===== config.mk =====
export PLATFORM = ihp-sg13g2
export DESIGN_NAME = alu_serial_seq
export DESIGN_NICKNAME = d
export VERILOG_FILES = /design/src/rtl/alu_serial_seq.sv
export SDC_FILE = /design/constraint.sdc
export NUM_CORES = 1
export LEC_CHECK = 0
export ABC_AREA = 1
export BUFFER_PORTS_ARGS = -buffer_cell sg13g2_buf_2
export CAP_MARGIN = 20
export CORE_AREA = 25 25 99 102
export DETAILED_ROUTE_END_ITERATION = 6
export DIE_AREA = 0 0 124 127
export PLACE_DENSITY = 0.84
export SLEW_MARGIN = 20
export SYNTH_ARGS = -nofsm -noshare
export SYNTH_HDL_FRONTEND = slang
export SYNTH_SLANG_ARGS = --single-unit

===== constraint.sdc =====
create_clock -name clk -period 1.65 [get_ports clk]
set_clock_uncertainty 0.15 [all_clocks]
set_input_delay 0.0825 -clock clk [delete_from_list [all_inputs] [get_ports clk]]
set_output_delay 0.0825 -clock clk [all_outputs]
set_load 0.01 [all_outputs]

===== src/rtl/alu_serial_seq.sv =====
// Bit-serial ALU sequencer: streams two latched operands LSB-first through a 1-bit ALU slice.
// Optional feature: define ALU_SERIAL_ZERO_FLAG_EN to add the serially computed zero output.
module alu_serial_seq #(
    parameter int WIDTH = 8
) (
    input  logic             clk,
    input  logic             rst,
    input  logic             start,
    input  logic [2:0]       mode,
    input  logic [WIDTH-1:0] a,
    input  logic [WIDTH-1:0] b,
    input  logic             cin,
    output logic             busy,
    output logic             done,
    output logic [WIDTH-1:0] result,
    output logic             cout
`ifdef ALU_SERIAL_ZERO_FLAG_EN
    ,
    output logic             zero
`endif
);

    localparam int CW = (WIDTH > 1) ? $clog2(WIDTH) : 1;

    typedef enum logic [1:0] {
        IDLE  = 2'd0,
        SHIFT = 2'd1,
        DONE  = 2'd2
    } state_t;

    state_t           state_reg, state_next;
    logic [WIDTH-1:0] a_sh_reg, b_sh_reg, result_reg;
    logic [2:0]       mode_reg;
    logic             carry_reg, cout_reg, done_reg;
    logic [CW-1:0]    cnt_reg;
    logic             slice_out, slice_next;
`ifdef ALU_SERIAL_ZERO_FLAG_EN
    logic             zacc_reg, zero_reg;
`endif

    // 1-bit ALU slice fed from the low bits of the shift registers
    always_comb begin
        slice_out  = 1'b0;
        slice_next = 1'b0;
        case (mode_reg)
            3'b000: begin
                slice_out  = a_sh_reg[0] ^ b_sh_reg[0] ^ carry_reg;
                slice_next = (a_sh_reg[0] & b_sh_reg[0]) | (a_sh_reg[0] & carry_reg) |
                             (b_sh_reg[0] & carry_reg);
            end
            3'b001:  slice_out = a_sh_reg[0] & b_sh_reg[0];
            3'b010:  slice_out = a_sh_reg[0] | b_sh_reg[0];
            3'b011:  slice_out = a_sh_reg[0] ^ b_sh_reg[0];
            3'b100:  slice_out = ~(a_sh_reg[0] ^ b_sh_reg[0]);
            default: slice_out = 1'b0;
        endcase
    end

    always_ff @(posedge clk) begin
        if (rst) state_reg <= IDLE;
        else     state_reg <= state_next;
    end

    always_comb begin
        state_next = state_reg;
        case (state_reg)
            IDLE:    if (start) state_next = SHIFT;
            SHIFT:   if (cnt_reg == CW'(WIDTH - 1)) state_next = DONE;
            DONE:    state_next = IDLE;
            default: state_next = IDLE;
        endcase
    end

    always_ff @(posedge clk) begin
        if (rst) begin
            a_sh_reg   <= '0;
            b_sh_reg   <= '0;
            result_reg <= '0;
            mode_reg   <= 3'b000;
            carry_reg  <= 1'b0;
            cout_reg   <= 1'b0;
            done_reg   <= 1'b0;
            cnt_reg    <= '0;
`ifdef ALU_SERIAL_ZERO_FLAG_EN
            zacc_reg   <= 1'b0;
            zero_reg   <= 1'b0;
`endif
        end else begin
            done_reg <= 1'b0;
            case (state_reg)
                IDLE: if (start) begin
                    a_sh_reg   <= a;
                    b_sh_reg   <= b;
                    mode_reg   <= mode;
                    carry_reg  <= (mode == 3'b000) ? cin : 1'b0;
                    cnt_reg    <= '0;
                    result_reg <= '0;
                    cout_reg   <= 1'b0;
`ifdef ALU_SERIAL_ZERO_FLAG_EN
                    zacc_reg   <= 1'b1;
                    zero_reg   <= 1'b0;
`endif
                end
                SHIFT: begin
                    a_sh_reg   <= a_sh_reg >> 1;
                    b_sh_reg   <= b_sh_reg >> 1;
                    result_reg <= {slice_out, result_reg[WIDTH-1:1]};
                    carry_reg  <= (mode_reg == 3'b000) ? slice_next : 1'b0;
                    cnt_reg    <= cnt_reg + 1'b1;
`ifdef ALU_SERIAL_ZERO_FLAG_EN
                    zacc_reg   <= zacc_reg & ~slice_out;
`endif
                end
                // done is registered, so it pulses in the cycle after DONE with the result stable
                DONE: begin
                    done_reg <= 1'b1;
                    cout_reg <= carry_reg;
`ifdef ALU_SERIAL_ZERO_FLAG_EN
                    zero_reg <= zacc_reg;
`endif
                end
                default: ;
            endcase
        end
    end

    assign busy   = (state_reg == SHIFT);
    assign done   = done_reg;
    assign result = result_reg;
    assign cout   = cout_reg;
`ifdef ALU_SERIAL_ZERO_FLAG_EN
    assign zero   = zero_reg;
`endif

endmodule


# Word level (Yosys, flattened, before mapping)
# Index checks and enable logic that the tools add are counted.
[classes] n_addsub=1 eq_ne=9 mux=19 n_bitwise=9 reduce_logical=9
[ops] operator="case mux 8 bit (2 select lines)" n=3
[ops] operator="2-to-1 mux 8 bit" n=3
[ops] operator="AND reduction 2 bit" n=4
[ops] operator="== test 3 x 2 -> 1 bit, second input constant" n=2
[ops] operator="== test 3 bit, second input constant" n=2
[ops] operator="logical NOT 3 bit" n=2
[ops] operator="case mux 3 bit (2 select lines)" n=1
[ops] operator="2-to-1 mux 1 bit" n=5
[ops] operator="case mux 1 bit (5 select lines)" n=1
[ops] operator="2-to-1 mux 2 bit" n=2
[ops] operator="case mux 1 bit (2 select lines)" n=2
[ops] operator="case mux 2 bit (2 select lines)" n=1
[ops] operator="nonzero test 2 bit" n=2
[ops] operator="adder 3 x 1 -> 3 bit, second input constant" n=1
[ops] operator="AND 1 bit" n=3
[ops] operator="== test 3 x 1 -> 1 bit, second input constant" n=1
[ops] operator="2-to-1 mux 3 bit" n=1
[ops] operator="bitwise OR 1 bit" n=3
[ops] operator="== test 2 x 1 -> 1 bit, second input constant" n=1
[ops] operator="== test 2 bit, second input constant" n=1
[ops] operator="logical NOT 2 bit" n=1
[ops] operator="!= test 2 x 1 -> 1 bit, second input constant" n=1
[ops] operator="!= test 2 bit, second input constant" n=1
[ops] operator="bitwise XOR 1 bit" n=2
[ops] operator="inverter 1 bit" n=1
[word_totals] ff_bits=35 output_inout_bits=11 wordCells=56

# Logic depth before layout (Yosys ltp)
[logic_depth] word_depth=5 mapped_depth=8 mapped_depth_nobuf=8

# Worst setup path after synthesis
# No wires, ideal clock.
[synth_path] path_type="reg2reg" start="register state_reg[0]" end="register result_reg[7], in the netlist result[7]" setup_ns=0.118 t_arrival_ns=0.702 required_time_ns=1.382 setup_slack_ns=0.680 path_stages_with_launch=5 path_buffers=1 period_less_slack_ns=0.970 path_cell_list="dfrbpq_1 o21ai_1 buf_4 a21oi_2 nor2b_1"
[synth_via] elab_chain_cells=3 word_cells_on_any_way=6
[synth_lines] item="start, declared" line="31" rtl="state_t state_reg, state_next;"
[synth_lines] item="start signal, assigned" line="61" rtl="else state_reg <= state_next;"
[synth_lines] item="== test 2 x 1 -> 1 bit / logical NOT 2 bit (equally long branches)" line="90" rtl="case (state_reg)"
[synth_lines] item="nonzero test 2 bit (no line) / != test 2 bit (equally long branches)"
[synth_lines] item="AND reduction 2 bit (no line)"
[synth_lines] item="end signal, assigned" line="107" rtl="result_reg <= {slice_out, result_reg[WIDTH-1:1]};"
[synth_lines] item="end, declared" line="32" rtl="logic [WIDTH-1:0] a_sh_reg, b_sh_reg, result_reg;"
# Several ways; a longest one is shown, not always the timed one.
# A chain may end at the register's enable or synchronous reset.

# Final worst setup path
[layout_path] start="input start" end="register a_sh_reg[3]"
[layout_via] elab_chain_cells=2
[layout_lines] item="start, declared" line="8" rtl="input logic start,"
[layout_lines] item="!= test 2 bit (no line)"
[layout_lines] item="AND reduction 2 bit (no line)"
[layout_lines] item="end signal, assigned" line="105" rtl="a_sh_reg <= a_sh_reg >> 1;"
[layout_lines] item="end, declared" line="32"
# Every way passes these cells.

==> results.tsv <==
stage	metric	value	unit
synthesis	synthMuxAreaShare	0	
timing	finalHoldViolations	0	
power_and_ir_drop	leakagePower	92.05	nW
critical_path	crit_fanout	7	
drt	dr_total_vias	1594	
cts	post_cts_resized	0	
placement	numPortBuffers	33	
critical_path	path_buf_inv	5	
timing	layout_setup_ws	0.2466	ns
cts	cts_buffer_depth	2	
hold_path	min_to	cnt_reg[1]$_SDFFE_PP0P_	
timing	setup-violations-final	0	
critical_path	endpoint_kind	register	
drt	drtPass1Iterations	4	
global_routing	grtUsagemetal3	0.07404	
synthesis	yosysTopAreaCell	dfrbpq_1	
timing	rsz0062_at_grt	false	
critical_path	r2r_end	a_sh_reg[3]$_SDFFE_PP0P_	
final_layout	layout.nets	322	
drt	drc	0	
placement	place_inst	266	
critical_path	worst-r2r-cell-count	6	
critical_path	r2r_slack	0.30	ns
synthesis	yosys_warnings	1	
timing	whs	0.1444	ns
drt	detail-route-antenna-nets	0	
die	dieArea	0.01575	mm²
cts	clock_latency	0.22	ns
critical_path	cpMaxStageDelayCell	dlygate4sd3_1	
synthesis	yosys.area_share.simple	0.1533	
die	nWellTaps	0	
run	drv_cap	0	
die	coreArea	0.005274	mm²
synthesis	yosys.area.top_type_share	0.5488	
critical_path	crit_type	in2reg	
cts	cts.sinks	35	
cts	cts_hold_repair.buffers	22	
placement	preCtsSetupSlack	0.4004	ns
hold_path	hp-class	reg2reg	
final_layout	area_growth	33.62	%
synthesis	synthFlopType	dfrbpq_1	
placement	gp_congestion	0.5048	
critical_path	r2r_start	state_reg[0]$_SDFFE_PP0P_	
hold_path	hp-start	cnt_reg[1]$_SDFFE_PP0P_	
power_and_ir_drop	pwr_density_cell	454.5	mW/mm²
critical_path	crit_family	buffers and inverters	
cts	h-tree-depth	3	
synthesis	synth.avg_cell_area	16.19	µm²
critical_path	critPathRequiredTime	1.59	ns
timing	tightest_slew	0.3368	ns
final_layout	fin_cells	302	
global_routing	track_usage	0.05635	
synthesis	synth_cells	193	
final_layout	fillers	249	
power_and_ir_drop	ir_drop	0.006230	V
global_routing	grt_util_metal2	0.1633	
die	rows	19	
synthesis	syn_area	0.003124	mm²
timing	fin_crit_sh	0.8506	
cts	path_clk_slew	0.04	ns
hold_path	hold_path_depth	2	
final_layout	final_cell_mix	a21oi_1 (40), dfrbpq_1 (35), tiehi (35)	
timing	drv_fanout	0	
critical_path	cpPeakStageDelay	0.36	ns
synthesis	synthXorXnorAreaFrac	0.004646	
global_routing	grt_pass1_wl	9655	µm
drt	wl	6139	µm
global_routing	grt_pass1_vias	1551	
timing	fin_tns_setup	0	ns
critical_path	critical_path.startpoint_type	primary input	
timing	fin_crit	1.403	ns
drt	routed_via_density	5.278	
synthesis	synth_compound_area_frac	0.2188	
die	io_pins	34	
timing	final_max_slew_viol_count	0	
final_layout	fin_util	0.7915	
synthesis	synth_cell_types	22	
placement	hpwl	4386	µm
status	outcome	completed	
cts	post-cts-setup-buffers	0	
global_routing	grt_use_metal4	0	
cts	cts_tree	done	
global_routing	grt.busiest_layer	Metal2	
synthesis	yosys-top-cells-area	dfrbpq_1 (55%), a21oi_1 (12%), o21ai_1 (6.7%), nor2b_1 (4.9%), nor2_1 (4.2%)	
die	die_h	127	µm
final_layout	drive_above_1_share	0.1623	
synthesis	ys_ff_latch	35	
synthesis	ys_seq_area_frac	0.5488	
global_routing	antenna_found_initial	0	
final_layout	final_common_cell	a21oi_1	
synthesis	synth_comb_area_leader	compound AO/OA/AOI/OAI gates	
critical_path	cp.arrival	1.35	ns
critical_path	path_cells	dlygate4sd3_1 -> buf_2 -> o21ai_1 -> inv_4 -> buf_1 -> buf_1 -> o21ai_1 -> a21oi_1	
final_layout	diodes	0	
drt	wire_per_inst	20.33	µm
cts	cts_buffers	9	
global_routing	gr-total-overflow	0	
cts	cts-root-buf	buf_4	
timing	max_freq	712.5	MHz
die	initial_core_util	0.5924	
drt	first_iter_violations	66	
global_routing	grt_max_degree	9	
die	die-width	124	µm
timing	slew_headroom	0.8657	
[stage by stage]
step / power [mW] / cell area, µm²
after floorplan: 1.415 / 3371
after global placement: 1.460 / 3658
after detailed placement: 1.467 / 3658
after CTS: 1.899 / 4175
after global routing: 1.973 / 4175
final: 1.898 / 4175
[Yosys cell counts (2+ instances only)]
library cell	instances
a22oi_1	9
nor3_2	2
nor2b_1	17
inv_2	2
o21ai_1	23
buf_1	4
buf_4	3
nand2_1	13
nor3_1	2
nand3_1	3
nor2_1	18
a21oi_1	40
dfrbpq_1	35
buf_8	2
inv_1	13
[worst min-delay path: cells and delay by family, from the launching register on]
family	cells	cell delay, ns
AO/OA/AOI/OAI	1	0.04
flip-flops	1	0.18
AND/OR/NAND/NOR	1	0.04
[routing by layer]
layer	up-vias	wire length, µm
Metal3	42	2301
Metal5	-	14
Metal4	2	204
Metal1	865	-
Metal2	685	3619
[where the power goes]
group / switching, mW / internal (mW)
combinational: 0.129 / 0.111
clock: 0.196 / 0.208
sequential: 0.0280 / 1.22
[cell families after synthesis]
group                     count (synthesis)
and+or+nand+nor                          57
AOI/OAI and AO/OA                        73
buffers and inverters                    26
xor gates and xnor gates                  1
DFF                                      35
other                                     1
[layout make-up]
cell class | instances | area, µm² | area share
flip-flops and latches | 35 | 1715 | 0.4107
clock inverters | 5 | 27.22 | 0.006519
inverters | 16 | 96.16 | 0.02303
clock buffers | 9 | 130.6 | 0.03129
multi-input cells | 131 | 1178 | 0.2821
tie cells | 35 | 254.0 | 0.06084
repair buffers | 71 | 774.7 | 0.1856
[worst max path at each step]
stage | from | endpoint | slack (ns) | cells past startpoint
2_1_floorplan | state_reg[0]$_SDFFE_PP0P_ | result[7]$_SDFFE_PP0P_ | 0.68 | 4
3_3_place_gp | state_reg[0]$_SDFFE_PP0P_ | a_sh_reg[4]$_SDFFE_PP0P_ | 0.46 | 6
3_5_place_dp | state_reg[0]$_SDFFE_PP0P_ | a_sh_reg[3]$_SDFFE_PP0P_ | 0.40 | 6
4_1_cts | start | a_sh_reg[4]$_SDFFE_PP0P_ | 0.34 | 8
5_1_grt | start | a_sh_reg[3]$_SDFFE_PP0P_ | 0.18 | 8
6_report | start | a_sh_reg[3]$_SDFFE_PP0P_ | 0.25 | 8
Power figures use the tool's default switching activity.
